The PDK used here is IHP SG13G2 with a modified .lib file: the timing, capacitance and power values were changed, while the .lef, .gds and wire RC files are unchanged. All results below are for the modified .lib, and differ from what the original PDK gives.

File: config.mk
export PLATFORM = ihp-sg13g2
export DESIGN_NAME = alu_issue_flat
export DESIGN_NICKNAME = d
export VERILOG_FILES = /design/src/rtl/alu_issue_if.sv /design/src/rtl/alu_issue.sv /design/src/flat_wrapper.sv
export SDC_FILE = /design/constraint.sdc
export NUM_CORES = 1
export LEC_CHECK = 0
export ABC_AREA = 1
export BUFFER_PORTS_ARGS = -buffer_cell sg13g2_buf_1
export CORE_MARGIN = 20
export CORE_UTILIZATION = 44
export DETAILED_ROUTE_END_ITERATION = 8
export LIB_FILES = /design/modified/sg13g2_stdcell_typ_1p20V_25C.lib
export PLACE_DENSITY_LB_ADDON = 0.3
export RECOVER_POWER = 100
export SLEW_MARGIN = 20
export SYNTH_ARGS = -nofsm -noshare
export SYNTH_HDL_FRONTEND = slang
export SYNTH_SLANG_ARGS = --single-unit
export TNS_END_PERCENT = 10
File: constraint.sdc
create_clock -name clk_i -period 1.9 [get_ports clk_i]
set_input_delay 0.57 -clock clk_i [delete_from_list [all_inputs] [get_ports clk_i]]
set_output_delay 0.57 -clock clk_i [all_outputs]
set_load 0.01 [all_outputs]
File: src/rtl/alu_issue_if.sv
// Request/response bundle between an issue source and alu_issue, plus the
// shared ALU operation codes used on alu_ctrl_o.
`ifndef ALU_ISSUE_CODES
`define ALU_ISSUE_CODES
`define ALU_AND  3'd0
`define ALU_XOR  3'd1
`define ALU_SLL  3'd2
`define ALU_ADD  3'd3
`define ALU_SUB  3'd4
`define ALU_MUL  3'd5
`define ALU_ADDI 3'd6
`define ALU_SRAI 3'd7
`endif

interface alu_issue_if;
  logic        req_valid_i;
  logic        req_ready_o;
  logic [6:0]  opcode_i;
  logic [2:0]  funct3_i;
  logic [6:0]  funct7_i;
  logic [31:0] rs1_data_i;
  logic [31:0] rs2_data_i;
  logic [31:0] imm_i;
  logic [31:0] alu_data1_o;
  logic [31:0] alu_data2_o;
  logic [2:0]  alu_ctrl_o;
  logic [31:0] alu_result_i;
  logic        rsp_valid_o;
  logic        rsp_ready_i;
  logic [31:0] rsp_data_o;
  logic        rsp_illegal_o;

  modport slave (
    input  req_valid_i, opcode_i, funct3_i, funct7_i, rs1_data_i, rs2_data_i,
           imm_i, alu_result_i, rsp_ready_i,
    output req_ready_o, alu_data1_o, alu_data2_o, alu_ctrl_o, rsp_valid_o,
           rsp_data_o, rsp_illegal_o
  );

  modport master (
    output req_valid_i, opcode_i, funct3_i, funct7_i, rs1_data_i, rs2_data_i,
           imm_i, alu_result_i, rsp_ready_i,
    input  req_ready_o, alu_data1_o, alu_data2_o, alu_ctrl_o, rsp_valid_o,
           rsp_data_o, rsp_illegal_o
  );
endinterface

File: src/rtl/alu_issue.sv
// Decodes one integer instruction, drives an external ALU, and returns its result.
// Define ALU_MUL_EN to decode MUL with a MUL_LAT-cycle execute phase.
module alu_issue #(
  parameter int MUL_LAT = 3
) (
  input  logic clk_i,
  input  logic rst_i,
  alu_issue_if.slave bus
);

  typedef enum logic [1:0] {IDLE, EXEC, DONE} state_t;

  if (MUL_LAT < 1 || MUL_LAT > 15) begin : g_bad_mul_lat
    $error("alu_issue: MUL_LAT must be within 1..15");
  end

  state_t      state_reg;
  logic        ready_reg;
  logic        valid_reg;
  logic        illegal_reg;
  logic [31:0] data_reg;
  logic [31:0] data1_reg;
  logic [31:0] data2_reg;
  logic [2:0]  ctrl_reg;

  logic        dec_legal;
  logic        dec_use_imm;
  logic [2:0]  dec_ctrl;
`ifdef ALU_MUL_EN
  logic        dec_mul;
  logic [3:0]  cnt_reg;
`endif

  always_comb begin
    dec_legal   = 1'b0;
    dec_use_imm = 1'b0;
    dec_ctrl    = `ALU_ADD;
`ifdef ALU_MUL_EN
    dec_mul     = 1'b0;
`endif
    case (bus.opcode_i)
      7'b0110011: begin
        if (bus.funct7_i == 7'b0000000) begin
          dec_legal = 1'b1;
          case (bus.funct3_i)
            3'b111:  dec_ctrl = `ALU_AND;
            3'b100:  dec_ctrl = `ALU_XOR;
            3'b001:  dec_ctrl = `ALU_SLL;
            3'b000:  dec_ctrl = `ALU_ADD;
            default: dec_legal = 1'b0;
          endcase
        end else if (bus.funct7_i == 7'b0100000 && bus.funct3_i == 3'b000) begin
          dec_legal = 1'b1;
          dec_ctrl  = `ALU_SUB;
        end
`ifdef ALU_MUL_EN
        else if (bus.funct7_i == 7'b0000001 && bus.funct3_i == 3'b000) begin
          dec_legal = 1'b1;
          dec_ctrl  = `ALU_MUL;
          dec_mul   = 1'b1;
        end
`endif
      end
      7'b0010011: begin
        if (bus.funct3_i == 3'b000) begin
          dec_legal   = 1'b1;
          dec_use_imm = 1'b1;
          dec_ctrl    = `ALU_ADDI;
        end else if (bus.funct3_i == 3'b101 && bus.funct7_i == 7'b0100000) begin
          dec_legal   = 1'b1;
          dec_use_imm = 1'b1;
          dec_ctrl    = `ALU_SRAI;
        end
      end
      default: ;
    endcase
  end

  always_ff @(posedge clk_i or posedge rst_i) begin
    if (rst_i) begin
      state_reg   <= IDLE;
      ready_reg   <= 1'b1;
      valid_reg   <= 1'b0;
      illegal_reg <= 1'b0;
      data_reg    <= 32'd0;
      data1_reg   <= 32'd0;
      data2_reg   <= 32'd0;
      ctrl_reg    <= `ALU_ADD;
`ifdef ALU_MUL_EN
      cnt_reg     <= 4'd0;
`endif
    end else begin
      case (state_reg)
        IDLE: begin
          if (bus.req_valid_i) begin
            ready_reg <= 1'b0;
            if (dec_legal) begin
              state_reg <= EXEC;
              data1_reg <= bus.rs1_data_i;
              data2_reg <= dec_use_imm ? bus.imm_i : bus.rs2_data_i;
              ctrl_reg  <= dec_ctrl;
`ifdef ALU_MUL_EN
              cnt_reg   <= dec_mul ? 4'(MUL_LAT - 1) : 4'd0;
`endif
            end else begin
              // Undecodable: skip EXEC and leave the ALU operands untouched.
              state_reg   <= DONE;
              valid_reg   <= 1'b1;
              illegal_reg <= 1'b1;
              data_reg    <= 32'd0;
            end
          end
        end
        EXEC: begin
`ifdef ALU_MUL_EN
          if (cnt_reg != 4'd0) begin
            cnt_reg <= cnt_reg - 4'd1;
          end else
`endif
          begin
            state_reg   <= DONE;
            valid_reg   <= 1'b1;
            illegal_reg <= 1'b0;
            data_reg    <= bus.alu_result_i;
          end
        end
        DONE: begin
          if (bus.rsp_ready_i) begin
            state_reg <= IDLE;
            valid_reg <= 1'b0;
            ready_reg <= 1'b1;
          end
        end
        default: state_reg <= IDLE;
      endcase
    end
  end

  assign bus.req_ready_o   = ready_reg;
  assign bus.rsp_valid_o   = valid_reg;
  assign bus.rsp_illegal_o = illegal_reg;
  assign bus.rsp_data_o    = data_reg;
  assign bus.alu_data1_o   = data1_reg;
  assign bus.alu_data2_o   = data2_reg;
  assign bus.alu_ctrl_o    = ctrl_reg;

endmodule

File: src/flat_wrapper.sv
// flat-port wrapper written by rule: the top's interface ports become plain ports
module alu_issue_flat 
#(
  parameter int MUL_LAT = 3
)
  (clk_i, rst_i, bus_req_valid_i, bus_opcode_i, bus_funct3_i, bus_funct7_i, bus_rs1_data_i, bus_rs2_data_i, bus_imm_i, bus_alu_result_i, bus_rsp_ready_i, bus_req_ready_o, bus_alu_data1_o, bus_alu_data2_o, bus_alu_ctrl_o, bus_rsp_valid_o, bus_rsp_data_o, bus_rsp_illegal_o);
  alu_issue_if bus_i ();
  input  logic clk_i;
  input  logic rst_i;
  input wire logic [$bits(bus_i.req_valid_i)-1:0] bus_req_valid_i;
  input wire logic [$bits(bus_i.opcode_i)-1:0] bus_opcode_i;
  input wire logic [$bits(bus_i.funct3_i)-1:0] bus_funct3_i;
  input wire logic [$bits(bus_i.funct7_i)-1:0] bus_funct7_i;
  input wire logic [$bits(bus_i.rs1_data_i)-1:0] bus_rs1_data_i;
  input wire logic [$bits(bus_i.rs2_data_i)-1:0] bus_rs2_data_i;
  input wire logic [$bits(bus_i.imm_i)-1:0] bus_imm_i;
  input wire logic [$bits(bus_i.alu_result_i)-1:0] bus_alu_result_i;
  input wire logic [$bits(bus_i.rsp_ready_i)-1:0] bus_rsp_ready_i;
  output wire logic [$bits(bus_i.req_ready_o)-1:0] bus_req_ready_o;
  output wire logic [$bits(bus_i.alu_data1_o)-1:0] bus_alu_data1_o;
  output wire logic [$bits(bus_i.alu_data2_o)-1:0] bus_alu_data2_o;
  output wire logic [$bits(bus_i.alu_ctrl_o)-1:0] bus_alu_ctrl_o;
  output wire logic [$bits(bus_i.rsp_valid_o)-1:0] bus_rsp_valid_o;
  output wire logic [$bits(bus_i.rsp_data_o)-1:0] bus_rsp_data_o;
  output wire logic [$bits(bus_i.rsp_illegal_o)-1:0] bus_rsp_illegal_o;
  assign bus_i.req_valid_i = bus_req_valid_i;
  assign bus_i.opcode_i = bus_opcode_i;
  assign bus_i.funct3_i = bus_funct3_i;
  assign bus_i.funct7_i = bus_funct7_i;
  assign bus_i.rs1_data_i = bus_rs1_data_i;
  assign bus_i.rs2_data_i = bus_rs2_data_i;
  assign bus_i.imm_i = bus_imm_i;
  assign bus_i.alu_result_i = bus_alu_result_i;
  assign bus_i.rsp_ready_i = bus_rsp_ready_i;
  assign bus_req_ready_o = bus_i.req_ready_o;
  assign bus_alu_data1_o = bus_i.alu_data1_o;
  assign bus_alu_data2_o = bus_i.alu_data2_o;
  assign bus_alu_ctrl_o = bus_i.alu_ctrl_o;
  assign bus_rsp_valid_o = bus_i.rsp_valid_o;
  assign bus_rsp_data_o = bus_i.rsp_data_o;
  assign bus_rsp_illegal_o = bus_i.rsp_illegal_o;
  alu_issue #(.MUL_LAT(MUL_LAT)) u_core (.clk_i(clk_i), .rst_i(rst_i), .bus(bus_i));
endmodule
File: ihp-sg13g2_excerpts/config.mk
# Some lines of ihp-sg13g2/config.mk
# A value set with ?= is a default, which the design's own settings replace.
export DONT_USE_CELLS += \
sg13g2_lgcp_1 \
sg13g2_sighold \
sg13g2_slgcp_1 \
sg13g2_dfrbp_2
export MIN_ROUTING_LAYER    ?= Metal2
export MAX_ROUTING_LAYER    ?= Metal5
File: ihp-sg13g2_excerpts/tech.lef
# Some lines of ihp-sg13g2/lef/sg13g2_tech.lef
LAYER Metal2
  TYPE ROUTING ;
  DIRECTION VERTICAL ;
  PITCH 0.48 ;
  WIDTH 0.20 ;
END Metal2
LAYER Metal3
  TYPE ROUTING ;
  DIRECTION HORIZONTAL ;
  PITCH 0.42 ;
  WIDTH 0.20 ;
END Metal3
LAYER Metal4
  TYPE ROUTING ;
  DIRECTION VERTICAL ;
  PITCH 0.48 ;
  WIDTH 0.20 ;
END Metal4
LAYER Metal5
  TYPE ROUTING ;
  DIRECTION HORIZONTAL ;
  PITCH 0.42 ;
  WIDTH 0.20 ;
END Metal5
# Some lines of ihp-sg13g2/lef/sg13g2_stdcell.lef
SITE CoreSite
  CLASS CORE ;
  SIZE 0.48 BY 3.78 ;
END CoreSite
File: ihp-sg13g2_excerpts/setRC.tcl
# Some lines of ihp-sg13g2/setRC.tcl
# Resistance in kohm and capacitance in pF, per um of wire. Final timing uses extracted values instead.
set_layer_rc -layer Metal2 -resistance 2.53519E-03 -capacitance 1.69121E-04
set_layer_rc -layer Metal3 -resistance 1.54329E-03 -capacitance 1.82832E-04
set_layer_rc -layer Metal4 -resistance 6.31424E-04 -capacitance 1.66454E-04
set_layer_rc -layer Metal5 -resistance 6.84051E-04 -capacitance 8.57431E-05
set_wire_rc -signal -resistance 2.07259E-03 -capacitance 1.73072E-04
set_wire_rc -clock -resistance 2.48603E-03 -capacitance 1.44812E-04
File: ihp-sg13g2_excerpts/modified/cells.lib
/* modified .lib (not the original values) */
/* Excerpt of the modified library that the flow read. Cells: for some kinds of gate, the type with
   the most instances after synthesis of the first run. Some cells of the worst setup path after
   layout of the first run are included. Some of that path's arcs have their delay table, with only
   the index points near the path's slews and loads. Further tables are examples, with their first
   few index points only. Everything else is left out. */
/* /design/modified/sg13g2_stdcell_typ_1p20V_25C.lib (modified) */
library (sg13g2_stdcell_typ_1p20V_25C) {
  delay_model : table_lookup;
  capacitive_load_unit (1,pf);
  leakage_power_unit : "1pW";
  time_unit : "1ns";
  voltage_unit : "1V";
  nom_voltage : 1.2;
  power_lut_template (POWER_7x7ds1) {
    variable_1 : input_transition_time;
    variable_2 : total_output_net_capacitance;
  }
  lu_table_template (TIMING_DELAY_7x7ds1) {
    variable_1 : input_net_transition;
    variable_2 : total_output_net_capacitance;
  }
  power_lut_template (passive_POWER_7x1ds1) {
    variable_1 : input_transition_time;
  }
  cell (sg13g2_a21oi_1) {
    area : 9.072;
    cell_leakage_power : 88.1473;
    pin (Y) {
      direction : "output";
      function : "!((A1*A2)+B1)";
      timing () {
        related_pin : "A1";
        timing_sense : negative_unate;
        timing_type : combinational;
        cell_rise (TIMING_DELAY_7x7ds1) {
          index_1 ("0.0186, 0.0966, 0.174");
          index_2 ("0.001, 0.0234, 0.039");
          values ( \
            "0.0450338, 0.171555, 0.257987", \
            "0.0697419, 0.202716, 0.289554", \
            "0.0832671, 0.228914, 0.316858" \
          );
        }
      }
    }
    pin (A1) {
      direction : "input";
      capacitance : 0.00244128;
    }
    pin (A2) {
      direction : "input";
      capacitance : 0.00247009;
    }
    pin (B1) {
      direction : "input";
      capacitance : 0.00233141;
    }
  }
  cell (sg13g2_and2_1) {
    area : 9.072;
    cell_leakage_power : 86.6943;
    pin (X) {
      direction : "output";
      function : "(A*B)";
      timing () {
        related_pin : "A";
        timing_sense : positive_unate;
        timing_type : combinational;
        cell_fall (TIMING_DELAY_7x7ds1) {
          index_1 ("0.0186, 0.0966");
          index_2 ("0.001, 0.0234");
          values ( \
            "0.0332645, 0.0662558", \
            "0.0530631, 0.0868769" \
          );
        }
      }
    }
    pin (A) {
      direction : "input";
      capacitance : 0.00200862;
    }
    pin (B) {
      direction : "input";
      capacitance : 0.00200353;
    }
  }
  cell (sg13g2_buf_1) {
    area : 7.2576;
    cell_leakage_power : 75.0156;
    pin (X) {
      direction : "output";
      function : "A";
      timing () {
        related_pin : "A";
        timing_sense : positive_unate;
        timing_type : combinational;
        cell_fall (TIMING_DELAY_7x7ds1) {
          index_1 ("0.0186, 0.0966");
          index_2 ("0.001, 0.0234");
          values ( \
            "0.0353079, 0.072287", \
            "0.0572725, 0.0952311" \
          );
        }
      }
      internal_power () {
        related_pin : "A";
        rise_power (POWER_7x7ds1) {
          index_1 ("0.0186, 0.0966");
          index_2 ("0.001, 0.0234, 0.039");
          values ( \
            "0.0054287, 0.0058182, 0.0058082", \
            "0.0051709, 0.00549015, 0.00556311" \
          );
        }
      }
    }
    pin (A) {
      direction : "input";
      capacitance : 0.00185598;
    }
  }
  cell (sg13g2_dfrbpq_1) {
    area : 48.9888;
    cell_leakage_power : 653.46;
    pin (Q) {
      direction : "output";
      function : "IQ";
      timing () {
        related_pin : "CLK";
        timing_sense : non_unate;
        timing_type : rising_edge;
        cell_rise (TIMING_DELAY_7x7ds1) {
          index_1 ("0.0186, 0.0966");
          index_2 ("0.001, 0.0234, 0.039");
          values ( \
            "0.137555, 0.194969, 0.233087", \
            "0.170617, 0.228538, 0.266758" \
          );
        }
      }
    }
    pin (CLK) {
      direction : "input";
      capacitance : 0.00221574;
      internal_power () {
        rise_power (passive_POWER_7x1ds1) {
          index_1 ("0.0186, 0.0966, 0.174");
          values ( \
            "0.00916884, 0.00884821, 0.00887013" \
          );
        }
      }
    }
    pin (D) {
      direction : "input";
      capacitance : 0.0011357;
    }
    pin (RESET_B) {
      direction : "input";
      capacitance : 0.00406933;
    }
    ff (IQ,IQN) {
      clear : "RESET_B'";
      clocked_on : "CLK";
      next_state : "D";
    }
  }
  cell (sg13g2_inv_1) {
    area : 5.4432;
    cell_leakage_power : 50.4026;
    pin (Y) {
      direction : "output";
      function : "!(A)";
      timing () {
        related_pin : "A";
        timing_sense : negative_unate;
        timing_type : combinational;
        cell_rise (TIMING_DELAY_7x7ds1) {
          index_1 ("0.0186, 0.0966, 0.174");
          index_2 ("0.001, 0.0234");
          values ( \
            "0.01748, 0.0721624", \
            "0.0338584, 0.108272", \
            "0.0420404, 0.136876" \
          );
        }
      }
    }
    pin (A) {
      direction : "input";
      capacitance : 0.00298215;
    }
  }
  cell (sg13g2_nand2_1) {
    area : 7.2576;
    cell_leakage_power : 53.6221;
    pin (Y) {
      direction : "output";
      function : "!(A*B)";
      timing () {
        related_pin : "A";
        timing_sense : negative_unate;
        timing_type : combinational;
        cell_fall (TIMING_DELAY_7x7ds1) {
          index_1 ("0.0186, 0.0966, 0.174");
          index_2 ("0.001, 0.0234");
          values ( \
            "0.0198985, 0.0819337", \
            "0.0349346, 0.109295", \
            "0.04341, 0.132791" \
          );
        }
      }
      timing () {
        related_pin : "B";
        timing_sense : negative_unate;
        timing_type : combinational;
        cell_fall (TIMING_DELAY_7x7ds1) {
          index_1 ("0.0186, 0.0966");
          index_2 ("0.001, 0.0234");
          values ( \
            "0.0231402, 0.0845955", \
            "0.0393983, 0.10894" \
          );
        }
      }
      internal_power () {
        related_pin : "B";
        rise_power (POWER_7x7ds1) {
          index_1 ("0.0186, 0.0966");
          index_2 ("0.001, 0.0234, 0.039");
          values ( \
            "0.0020716, 0.00222829, 0.00220208", \
            "0.00190959, 0.00208372, 0.00208924" \
          );
        }
      }
    }
    pin (A) {
      direction : "input";
      capacitance : 0.00297251;
    }
    pin (B) {
      direction : "input";
      capacitance : 0.00306746;
    }
  }
  cell (sg13g2_nand3_1) {
    area : 9.072;
    pin (Y) {
      direction : "output";
      function : "!(A*B*C)";
      timing () {
        related_pin : "A";
        timing_sense : negative_unate;
        timing_type : combinational;
        cell_fall (TIMING_DELAY_7x7ds1) {
          index_1 ("0.0966, 0.174, 0.3294");
          index_2 ("0.001, 0.0234");
          values ( \
            "0.0458176, 0.143273", \
            "0.0565179, 0.166537", \
            "0.0713764, 0.205397" \
          );
        }
      }
    }
    pin (A) {
      direction : "input";
      capacitance : 0.00296616;
    }
    pin (B) {
      direction : "input";
      capacitance : 0.00309977;
    }
    pin (C) {
      direction : "input";
      capacitance : 0.00306855;
    }
  }
  cell (sg13g2_nor2_1) {
    area : 7.2576;
    cell_leakage_power : 74.6312;
    pin (Y) {
      direction : "output";
      function : "!(A+B)";
      timing () {
        related_pin : "A";
        timing_sense : negative_unate;
        timing_type : combinational;
        cell_rise (TIMING_DELAY_7x7ds1) {
          index_1 ("0.0186, 0.0966");
          index_2 ("0.001, 0.0234, 0.039");
          values ( \
            "0.0343973, 0.141792, 0.215411", \
            "0.0538007, 0.167313, 0.241179" \
          );
        }
      }
      timing () {
        related_pin : "B";
        timing_sense : negative_unate;
        timing_type : combinational;
        cell_rise (TIMING_DELAY_7x7ds1) {
          index_1 ("0.0186, 0.0966");
          index_2 ("0.0234, 0.039");
          values ( \
            "0.137665, 0.211541", \
            "0.166614, 0.240572" \
          );
        }
      }
    }
    pin (A) {
      direction : "input";
      capacitance : 0.00255417;
    }
    pin (B) {
      direction : "input";
      capacitance : 0.00245201;
    }
  }
  cell (sg13g2_o21ai_1) {
    area : 9.072;
    cell_leakage_power : 98.7792;
    pin (Y) {
      direction : "output";
      function : "!((A1+A2)*B1)";
      timing () {
        related_pin : "A1";
        timing_sense : negative_unate;
        timing_type : combinational;
        cell_rise (TIMING_DELAY_7x7ds1) {
          index_1 ("0.0186, 0.0966, 0.174");
          index_2 ("0.001, 0.0234, 0.039");
          values ( \
            "0.043447, 0.145358, 0.21514", \
            "0.0619764, 0.166421, 0.236387", \
            "0.0740246, 0.184447, 0.254669" \
          );
        }
      }
    }
    pin (A1) {
      direction : "input";
      capacitance : 0.0028321;
    }
    pin (A2) {
      direction : "input";
      capacitance : 0.0028061;
    }
    pin (B1) {
      direction : "input";
      capacitance : 0.00269609;
    }
  }
}
Results with the modified .lib:
## Cells and area after synthesis of the first run, for the excerpt's cell types

Instances and area:

| cell type | number | area (µm²) |
|---|---|---|
| nand2_1 | 287 | 2082.9 |
| dfrbpq_1 | 104 | 5094.8 |
| nand3_1 | 69 | 626.0 |
| buf_1 | 32 | 232.2 |
| inv_1 | 10 | 54.4 |
| nor2_1 | 7 | 50.8 |
| o21ai_1 | 4 | 36.3 |
| and2_1 | 3 | 27.2 |
| a21oi_1 | 1 | 9.1 |
| types not in the excerpt (12) | 105 | 1244.7 |
| all cells | 622 | 9458.5 |

## Slew, load and delay along the final worst setup path of the first run

Extracted parasitics: loads include the wires, and delays are computed at the effective capacitance, not at the whole load.

| launch | value |
|---|---|
| kind | in2reg |
| arrival at the input port | 0.5700 ns |

Arc by arc:

| cell type | arc | transitions | wire delay to the input (ns) | input transition (ns) | output load (pF) | arc delay (ns) | arrival at the output (ns) |
|---|---|---|---|---|---|---|---|
| buf_1 | A to X | fall to fall | 0.0000 | 0.0001 | 0.0037 | 0.0345 | 0.6045 |
| nor2_1 | A to Y | fall to rise | 0.0000 | 0.0140 | 0.0057 | 0.0559 | 0.6604 |
| nand2_1 | B to Y | rise to fall | 0.0001 | 0.0513 | 0.0071 | 0.0476 | 0.7080 |
| nor2_1 | B to Y | fall to rise | 0.0001 | 0.0351 | 0.0371 | 0.2085 | 0.9166 |
| nand3_1 | A to Y | rise to fall | 0.0004 | 0.2577 | 0.0066 | 0.0951 | 1.0120 |
| and2_1 | A to X | fall to fall | 0.0001 | 0.0738 | 0.0077 | 0.0573 | 1.0694 |
| nand2_1 | B to Y | fall to rise | 0.0001 | 0.0204 | 0.0337 | 0.0787 | 1.1482 |
| buf_1 | A to X | rise to rise | 0.0008 | 0.0960 | 0.0271 | 0.1066 | 1.2555 |
| nand2_1 | A to Y | rise to fall | 0.0001 | 0.0782 | 0.0122 | 0.0670 | 1.3226 |
| nand2_1 | A to Y | fall to rise | 0.0001 | 0.0573 | 0.0142 | 0.0509 | 1.3736 |
| buf_1 | A to X | rise to rise | 0.0001 | 0.0472 | 0.0342 | 0.1054 | 1.4790 |
| buf_1 | A to X | rise to rise | 0.0009 | 0.0971 | 0.0246 | 0.1022 | 1.5822 |
| nand2_1 | A to Y | rise to fall | 0.0002 | 0.0716 | 0.0046 | 0.0415 | 1.6239 |
| nand2_1 | A to Y | fall to rise | 0.0000 | 0.0307 | 0.0043 | 0.0236 | 1.6476 |

| end of the path | value |
|---|---|
| data arrival time | 1.6476 ns |
| required time | 1.9659 ns |
| slack | 0.3183 ns |

Results with the modified .lib:
==> metrics, run 1 <==
Post-Syn Area=0.00946 mm²; 1st-iter DRT viols=228; clock sink count=104; via count=5055; CTS tree=built; FF-to-FF End=u_core.bus.alu_data1_o[20]; Post-CTS Setup Bufs=0; row cnt=38; RSZ-0062 raised after global routing=no; final worst-path cycle share=0.832; die area=0.0348 mm²; HPWL after detailed placement=20.2 mm; CTS Buffer Depth=2; CP Launch Type=primary input; hold path start=u_core.bus.alu_data1_o[3]; #FFs+latches synth=104; Top FF cell, synth=dfrbpq_1; Setup Skew=0.00218 ns; I/O Pins=251; area grow syn2layout=29.0%; Tightest Pin Transition=0.258 ns; CP Data Arrival Time=1.65 ns; Slew Limit Fails=0; initial antenna violation count=0; Initial Utilization=0.450; CP max FO=8; Worst setup EP type=flip-flop; Core Box Area=0.0210 mm²; Taps Inserted=0; IR drop worst, VDD=0.00501 V; critical path's largest stage delay=0.21 ns; post-synthesis sequential area ratio=0.539; buffers and inverters on the worst path=4; Final GP Congestion=0.623; Post-Synthesis Cells=622; Clock Latency Late Sink=0.17 ns; grt ovf=0; max-fanout violation count=1; CTS resizes=0; GRT Resource Usage Total=0.0914; Pwr Density=402 mW/mm²; die height=187 µm; crit-path leading delay family=simple AND/OR/NAND/NOR gates; Max H-tree Level=4; Ys Warns=1; Critical-path top delay cell=nor2_1; max-cap violations=0; reg2reg setup slack=0.86 ns; Metal2 wire length=12.2 mm; WL Metal3=11.8 mm; final WL=24.3 mm; wire length on Metal4=290 µm; DRC viols=0; vias in the first global route=5313; CP Class=primary input to flip-flop; Reg clk slew, reported paths=0.02 ns; hold path cells=2; WL/cell=25.8 µm; failing checks=fanout limit; syn avg cell area=15.2 µm²; WHS Endpoint=u_core.bus.alu_data1_o[3]; most frequent cell after synthesis=nand2_1; Hold Path Class=flip-flop to flip-flop; top cells by area, synth=dfrbpq_1 (54%), nand2_1 (22%), nand4_1 (7.7%); Num CTS Buffers=17; Setup violations, final=0; wire length of the first global-routing pass=36.0 mm; worst reg2reg path startpoint=u_core.state_reg[1]; # port buffers=250; Static Leakage=0.590 µW; final antenna-violating net count=0; post-route setup TNS=0 ns; Die X-Extent=187 µm; cell taking the most area after synthesis=dfrbpq_1; CTS hold repair buffers=0; final hold violation count=0; post-synthesis cell type count=21; Final #Nets=1082; Final Power=4900 µW; status=complete, but fails checks; Fmax=632 MHz; crit-path cells=buf_1, nor2_1, nand2_1, nor2_1, nand3_1, and2_1, nand2_1, buf_1, nand2_1, nand2_1, buf_1, buf_1, nand2_1, nand2_1; final worst path period need=1.58 ns; vias per cell=5.38; DR pass1 iterations=4; Critical Path Most Common Cell=nand2_1; Diodes inserted=0; Relative slew margins=0.897; Worst EP required=1.97 ns; largest net degree at the start of global routing=17; Root Driver=buf_8; Synth top area share=0.539; Syn Nets=771; share of cells above drive strength 1=0.0319; commonest cells in the netlist=nand2_1 (287), dfrbpq_1 (104), nand3_1 (69), nand4_1 (67), buf_1 (32); R2R cell count=9
## tightest hold or removal path, stage by stage (launching register included)
cell	delay, ns
dfrbpq_1	0.15
nand2_1	0.02
nand2_1	0.02
## layout by cell type (no fill, tap or decap), drive strengths merged
master	synthesis	layout
and2	3	3
and3	1	1
nor2b	1	1
nor3	2	2
o21ai	4	4
nand4	67	67
nand2	289	289
nand3b	2	2
inv	11	11
nand3	69	69
buf	54	371
dfrbpq	104	104
nor2	12	12
a21oi	1	1
nand2b	2	2
## metrics by stage
step	worst slack, ns	area [µm²]	instances	hold slack [ns]	utilization
CTS	0.473	12200	939	0.224	0.581
detailed placement	0.294	11400	914	0.219	0.542
floorplan	0.548	9460	622	0.213	-
global placement	0.313	11400	914	0.217	0.542
finish	0.318	12200	939	0.221	0.580
global route	0.188	12200	939	0.231	0.580
## routing by layer
metal   GRT usage  vias up  part of all wire
Metal4    0.00117        0             0.012
Metal3      0.158       45              0.49
Metal2      0.212     2250              0.50
Metal1          -     2760                 -
Metal5          0        -                 0
## cells by family after synthesis
logic type / count (synthesis) / share of synthesized area
DFF: 104 / 0.539
buffers and inverters: 65 / 0.0679
and+or+nand+nor: 448 / 0.389
AOI/OAI and AO/OA: 5 / 0.00480
## where the power goes
part | internal [µW] | switching (µW)
combinational | 171 | 359
clock | 1260 | 545
sequential | 2540 | 23.1
## how the worst max path moves through the flow
stage                          startpoint                    endpoint  slack (ns)  depth (start not counted)
after floorplan                     rst_i    u_core.bus.alu_ctrl_o[0]        0.55                          1
after global placement    bus_opcode_i[6]   u_core.bus.alu_data2_o[8]        0.31                         12
after detailed placement  bus_opcode_i[2]   u_core.bus.alu_data2_o[9]        0.29                         12
after CTS                 bus_opcode_i[2]  u_core.bus.alu_data2_o[13]        0.47                         12
after global routing      bus_opcode_i[2]  u_core.bus.alu_data2_o[13]        0.19                         12
final                     bus_opcode_i[2]   u_core.bus.rsp_data_o[11]        0.32                         14
## final cells by class
type                       instances  area [µm²]
clock buffer                      25         822
fill                            1165        8830
inverter                          11        61.7
multi-input combinational        453        3710
sequential                       104        5090
timing repair buffer             346        2510
No activity file was read; power rests on OpenSTA's default activity.
==> run 2, diff against run 1 <==
--- a/config.mk
+++ b/config.mk
@@ -5,10 +5,10 @@
 export SDC_FILE = /design/constraint.sdc
 export NUM_CORES = 1
 export LEC_CHECK = 0
-export ABC_AREA = 1
+export ABC_AREA = 0
 export BUFFER_PORTS_ARGS = -buffer_cell sg13g2_buf_1
 export CORE_MARGIN = 20
-export CORE_UTILIZATION = 44
+export CORE_UTILIZATION = 45
 export DETAILED_ROUTE_END_ITERATION = 8
 export LIB_FILES = /design/modified/sg13g2_stdcell_typ_1p20V_25C.lib
 export PLACE_DENSITY_LB_ADDON = 0.3
==> constraint.sdc (replaced) <==
create_clock -name clk_i -period 1.3 [get_ports clk_i]
set_input_delay 0.39 -clock clk_i [delete_from_list [all_inputs] [get_ports clk_i]]
set_output_delay 0.39 -clock clk_i [all_outputs]
set_load 0.01 [all_outputs]
Results with the modified .lib:
==> run 2 against run 1 <==
The run still ends with fanout limit unresolved; core utilization grew 1.1 points; clock skew barely moved; via count is 0.65% higher; critical path depth fell by 5; routed wire length grew 4.0%; global-route usage increased by 0.26 points; non-clock buffer count grew 3; sequential power is 43% higher; register-to-register slack got worse by 0.61 ns; clock-buffer cell count did not move; sequential cell count unchanged; critical endpoint is now u_core.bus.alu_data2_o[5]; synthesized cell count decreased by 15%.
==> metrics, run 2 <==
status=complete, but fails checks; failing checks=fanout limit; Relative slew margins=0.932 (+0.0351); commonest cells in the netlist=dfrbpq_1 (104), nand3_1 (69), mux2_1 (67), nand4_1 (64), nand2b_1 (36); final WL=25.2 mm (+4.0%); Max H-tree Level=4 (unchanged); share of cells above drive strength 1=0.0426 (+0.0106); DR pass1 iterations=4 (unchanged); dpl ws=-0.0214 ns (-0.315 ns); CP Launch Type=primary input; syn avg cell area=19.2 µm² (+26%); wire length of the first global-routing pass=38.4 mm (+6.8%); via count=5088 (+0.65%); IR drop worst, VDD=0.0191 V (+280%); most common cell after layout, fill and taps aside=buf_1; Fin Hold WS=0.244 ns (+0.0222 ns); Worst EP required=1.37 ns (-0.60 ns); worst setup margin=0.116 ns (-0.202 ns); Reg area=0.00509 mm² (unchanged); CTS resizes=0 (unchanged); fin util=0.591 (+0.0106); Core Box Area=0.0214 mm² (+2.0%); Setup Skew=0.00238 ns (+0.000196 ns); Final #Nets=989 (-8.6%); HPWL after detailed placement=21.4 mm (+5.8%); post-synthesis cell type count=29 (+38%); Final GP Congestion=0.615 (-1.3%); post-route setup TNS=0 ns (unchanged); Cell Count, Final, Fillers Out=846 (-9.9%); final worst-path cycle share=0.911; GRT Resource Usage Total=0.0941 (+0.00264); Top FF cell, synth=dfrbpq_1; grt ovf=0 (unchanged); Synth top area share=0.504 (-0.0349); Post-Syn Area=0.0101 mm² (+6.9%); WL/cell=29.8 µm (+15%); #FFs+latches synth=104 (unchanged); vias in the first global route=5327 (+0.26%); placed insts=821 (-10%); multi-input gate area in the final layout=0.00414 mm² (+12%); Reg clk slew, reported paths=0.02 ns (about the same); 1st-iter DRT viols=330 (+45%); Post-CTS Setup Bufs=0 (unchanged); Slew Limit Fails=0 (unchanged); Taps Inserted=0 (unchanged); die height=190 µm (+1.8%); Die X-Extent=190 µm (+1.8%); Setup violations, final=0 (unchanged); DRC viols=0 (unchanged); die area=0.0361 mm² (+3.6%); max-cap violations=0 (unchanged); CTS tree=built; RSZ-0062 raised after global routing=no; largest net degree at the start of global routing=17 (unchanged); CTS hold repair buffers=0 (unchanged); CP Data Arrival Time=1.25 ns (-0.40 ns); Fmax=844 MHz; Root Driver=buf_8; fillers=1157 (-0.69%); Ys Warns=1 (unchanged); most frequent cell after synthesis=dfrbpq_1; clock sink count=104 (unchanged); Num CTS Buffers=17 (unchanged); final antenna-violating net count=0 (unchanged); Static Leakage=0.595 µW (+0.91%); Syn Nets=676 (-12%); initial antenna violation count=0 (unchanged); vias per cell=6.01 (+12%); final hold violation count=0 (unchanged); top cells by area, synth=dfrbpq_1 (50%), mux2_1 (12%), nand4_1 (6.9%); CP Class=primary input to flip-flop; Post-Synthesis Cells=527 (-15%); Clock Latency Late Sink=0.17 ns (about the same); row cnt=38 (unchanged); CTS Buffer Depth=2 (unchanged); Initial Utilization=0.472 (+0.0219); Pwr Density=529 mW/mm² (+32%); final worst path period need=1.18 ns; cell taking the most area after synthesis=dfrbpq_1; Diodes inserted=0 (unchanged); Hold Path Class=flip-flop to flip-flop; area grow syn2layout=25.2%; I/O Pins=251 (unchanged); most frequent cells in the layout=buf_1 (341), dfrbpq_1 (104), nand3_1 (69), mux2_1 (67), nand4_1 (64); CP max FO=8 (unchanged); # port buffers=250 (unchanged); post-synthesis sequential area ratio=0.504 (-0.0349); max-fanout violation count=1 (unchanged); Tightest Pin Transition=0.170 ns (-0.0880 ns); Worst setup EP type=flip-flop
==> run 2: cell count changes after synthesis, sizes merged, moves of 2 or more <==
cell,delta
nor3,+3
o21ai,+6
a21o,+33
nor4,+4
and2,+32
a21oi,+5
nand4,-3
or2,+3
nand2,-285
nand2b,+34
xor2,+2
nor2,-4
a22oi,+2
mux2,+67
==> run 2: layout make-up <==
cell class,count,share of cell area
clock buffer,25,0.0649
multi-input combinational,357,0.327
inverter,11,0.00473
timing repair buffer,349,0.201
sequential,104,0.402
==> run 2: worst paths after layout <==
path / slack, ns / to / start / cells past startpoint
worst max-delay path: 0.12 / u_core.bus.alu_data2_o[5] / bus_funct7_i[0] / 9
worst min-delay path: 0.24 / u_core.bus.req_ready_o / u_core.bus.req_ready_o / 2
worst max register to register: 0.25 / u_core.bus.alu_data1_o[27] / u_core.state_reg[0] / 7
worst min register to register: 0.24 / u_core.bus.req_ready_o / u_core.bus.req_ready_o / 2
max in group asynchronous: 0.48 / u_core.bus.alu_data2_o[13] / rst_i / 4
min in group asynchronous: 0.53 / u_core.bus.alu_data1_o[19] / rst_i / 3
==> run 2: cells by family (layout without fill, tap and decap cells) <==
| logic type | after synthesis | count (layout) | synth area share |
|---|---|---|---|
| mux | 67 | 67 | 0.120 |
| flops | 104 | 104 | 0.504 |
| compound gates | 52 | 52 | 0.0594 |
| simple gates | 236 | 236 | 0.228 |
| xor+xnor | 2 | 2 | 0.00287 |
| buf+inv | 66 | 385 | 0.0859 |
==> run 2: stage by stage <==
step	power [µW]	cell area [µm²]
global placement	4060	11900
CTS	6740	12700
finish	6700	12700
detailed placement	4080	11900
floorplan	3890	10100
global route	6900	12700
==> run 2: where the power goes <==
part | total, µW | switching [µW] | internal [µW]
Sequential | 3670 | 17.5 | 3650
Combinational | 395 | 227 | 168
Clock | 2640 | 795 | 1840
==> run 2: worst max-delay path: stages <==
cell and delay, ns:
buf_1 0.04, nor4_2 0.15, and2_1 0.09, buf_1 0.10, buf_1 0.14, buf_1 0.13, nand4_1 0.09, nand4_1 0.04
mux2_1 0.08
==> run 2: routing by layer <==
| metal | global-route usage | up-vias | routed length, µm |
|---|---|---|---|
| Metal5 | 0 | - | 0 |
| Metal4 | 0.000371 | 0 | 908 |
| Metal1 | - | 2609 | - |
| Metal2 | 0.243 | 2298 | 13500 |
| Metal3 | 0.144 | 181 | 10900 |
==> run 3, diff against run 2 <==
--- a/config.mk
+++ b/config.mk
@@ -11,7 +11,7 @@
 export CORE_UTILIZATION = 45
 export DETAILED_ROUTE_END_ITERATION = 8
 export LIB_FILES = /design/modified/sg13g2_stdcell_typ_1p20V_25C.lib
-export PLACE_DENSITY_LB_ADDON = 0.3
+export PLACE_DENSITY = 0.78
 export RECOVER_POWER = 100
 export SLEW_MARGIN = 20
 export SYNTH_ARGS = -nofsm -noshare
Results with the modified .lib:
==> run 3 against run 2 <==
The flow still finishes with violations (fanout limit); clock skew increased by 0.0061 ns; final cell count up 0.12%; sequential share of layout area about the same; die area did not move; maximum frequency down 2.6%; routed wire length is 4.7% higher; critical endpoint is now u_core.bus.alu_data2_o[27].
==> metrics, run 3 (same netlist as run 2, synthesis figures left out) <==
most frequent cells in the layout=buf_1 (343), dfrbpq_1 (104), nand3_1 (69), mux2_1 (67), nand4_1 (64); Die X-Extent=190 µm (unchanged); CP Launch Type=primary input; most common cell after layout, fill and taps aside=buf_1; final WL=26.4 mm (+4.7%); Diodes inserted=0 (unchanged); failing checks=fanout limit; RSZ-0062 raised after global routing=no; final non-filler cell area=0.0127 mm² (about the same); multi-input gate area in the final layout=0.00414 mm² (about the same); Tightest Pin Transition=0.264 ns (+0.0947 ns); fillers=1087 (-6.1%); Root Driver=buf_8; CTS tree=built; share of cells above drive strength 1=0.0413 (-0.00123); final hold violation count=0 (unchanged); FF-to-FF End=u_core.bus.alu_data2_o[27]; row cnt=38 (unchanged); Hold Path Class=flip-flop to flip-flop; Setup Skew=0.00846 ns (+0.00608 ns); Slew Limit Fails=0 (unchanged); IR drop worst, VDD=0.0123 V (-36%); 1st-iter DRT viols=337 (+2.1%); CP Class=primary input to flip-flop; Max H-tree Level=4 (unchanged); Post-CTS Setup Bufs=0 (unchanged); # port buffers=250 (unchanged); worst setup margin=0.0848 ns (-0.0310 ns); final worst-path cycle share=0.935 (+0.0239); CTS resizes=0 (unchanged); wire length of the first global-routing pass=39.5 mm (+2.8%); DR pass1 iterations=4 (unchanged); CTS Buffer Depth=2 (unchanged); reg2reg setup slack=0.18 ns (-0.07 ns); vias in the first global route=5389 (+1.2%); max-cap violations=0 (unchanged); Setup violations, final=0 (unchanged); Fmax=823 MHz (-2.6%); CP Data Arrival Time=1.28 ns (+0.03 ns); Initial Utilization=0.472 (unchanged); clock sink count=104 (unchanged); area of placed instances=0.0119 mm² (about the same); WL/cell=31.2 µm (+4.6%); CP max FO=8 (unchanged); largest net degree at the start of global routing=17 (unchanged); final worst path period need=1.22 ns (+0.0310 ns); Static Leakage=0.608 µW (+2.2%); Clock Latency Late Sink=0.17 ns (about the same); Metal2 wire length=14.2 mm (+5.3%); initial antenna violation count=0 (unchanged); via count=5236 (+2.9%); worst reg2reg path startpoint=u_core.state_reg[0]; die height=190 µm (unchanged); Taps Inserted=0 (unchanged); Final GP Congestion=0.614 (-0.16%); Final Power=6720 µW (+0.26%); area grow syn2layout=25.3% (about the same); grt ovf=0 (unchanged); Core Box Area=0.0214 mm² (unchanged); Reg clk slew, reported paths=0.02 ns (about the same); Pwr Density=530 mW/mm² (+0.24%); status=complete, but fails checks; vias per cell=6.18 (+2.8%); dpl ws=-0.0393 ns (-0.0178 ns); R2R cell count=7 (unchanged); Worst Setup EP=u_core.bus.alu_data2_o[27]; final antenna-violating net count=0 (unchanged); CP startpoint=bus_funct7_i[0]; Worst EP required=1.36 ns (about the same); Final #Nets=990 (+0.10%); DRC viols=0 (unchanged); Num CTS Buffers=17 (unchanged); max-fanout violation count=1 (unchanged); CTS hold repair buffers=0 (unchanged); WL Metal3=11.1 mm (+2.1%); die area=0.0361 mm² (unchanged); I/O Pins=251 (unchanged); HPWL after detailed placement=22.2 mm (+4.0%); wire length on Metal4=1.16 mm (+28%); Worst setup EP type=flip-flop; fin util=0.591 (about the same); GRT Resource Usage Total=0.0969 (+0.00284); Relative slew margins=0.895 (-0.0378); Reg area=0.00509 mm² (unchanged)
[run 3: layer usage]
layer,up-vias,share of wire,track usage
Metal1,2614,-,-
Metal3,217,0.42,0.143
Metal2,2405,0.54,0.255
Metal5,-,0,0
Metal4,0,0.044,0.00297
[run 3: through the flow]
step | TNS [ns] | std cells | hold WS, ns
finish | 0 | 847 | 0.248
global route | 0 | 847 | 0.260
CTS | 0 | 847 | 0.248
detailed placement | -0.754 | 822 | 0.244
global placement | 0 | 822 | 0.231
floorplan | 0 | 527 | 0.218
[run 3: final cells by class]
class                   instances  area share
clock buffers                  25      0.0649
inverters                      11     0.00473
multi-input cells             357       0.327
flip-flops and latches        104       0.402
repair buffers                350       0.202
[run 3: worst min path at each step]
stage | start | to | slack, ns | cells after the start
floorplan | u_core.bus.req_ready_o | u_core.bus.req_ready_o | 0.22 | 2
global placement | u_core.bus.req_ready_o | u_core.bus.req_ready_o | 0.23 | 2
detailed placement | u_core.bus.req_ready_o | u_core.bus.req_ready_o | 0.24 | 2
CTS | u_core.bus.req_ready_o | u_core.bus.req_ready_o | 0.25 | 2
global route | u_core.bus.req_ready_o | u_core.bus.req_ready_o | 0.26 | 2
finish | u_core.bus.req_ready_o | u_core.bus.req_ready_o | 0.25 | 2
[run 3: critical path, cell delays in order]
cell and delay (ns):
buf_1 0.04, nor4_1 0.19, and2_1 0.10, nand3_1 0.04
o21ai_1 0.09, buf_1 0.12, buf_1 0.14, mux2_1 0.17
[run 3: power breakdown]
part	switching (µW)	internal (µW)
clock	804	1850
combinational	233	169
sequential	17.7	3650
total	1050	5660
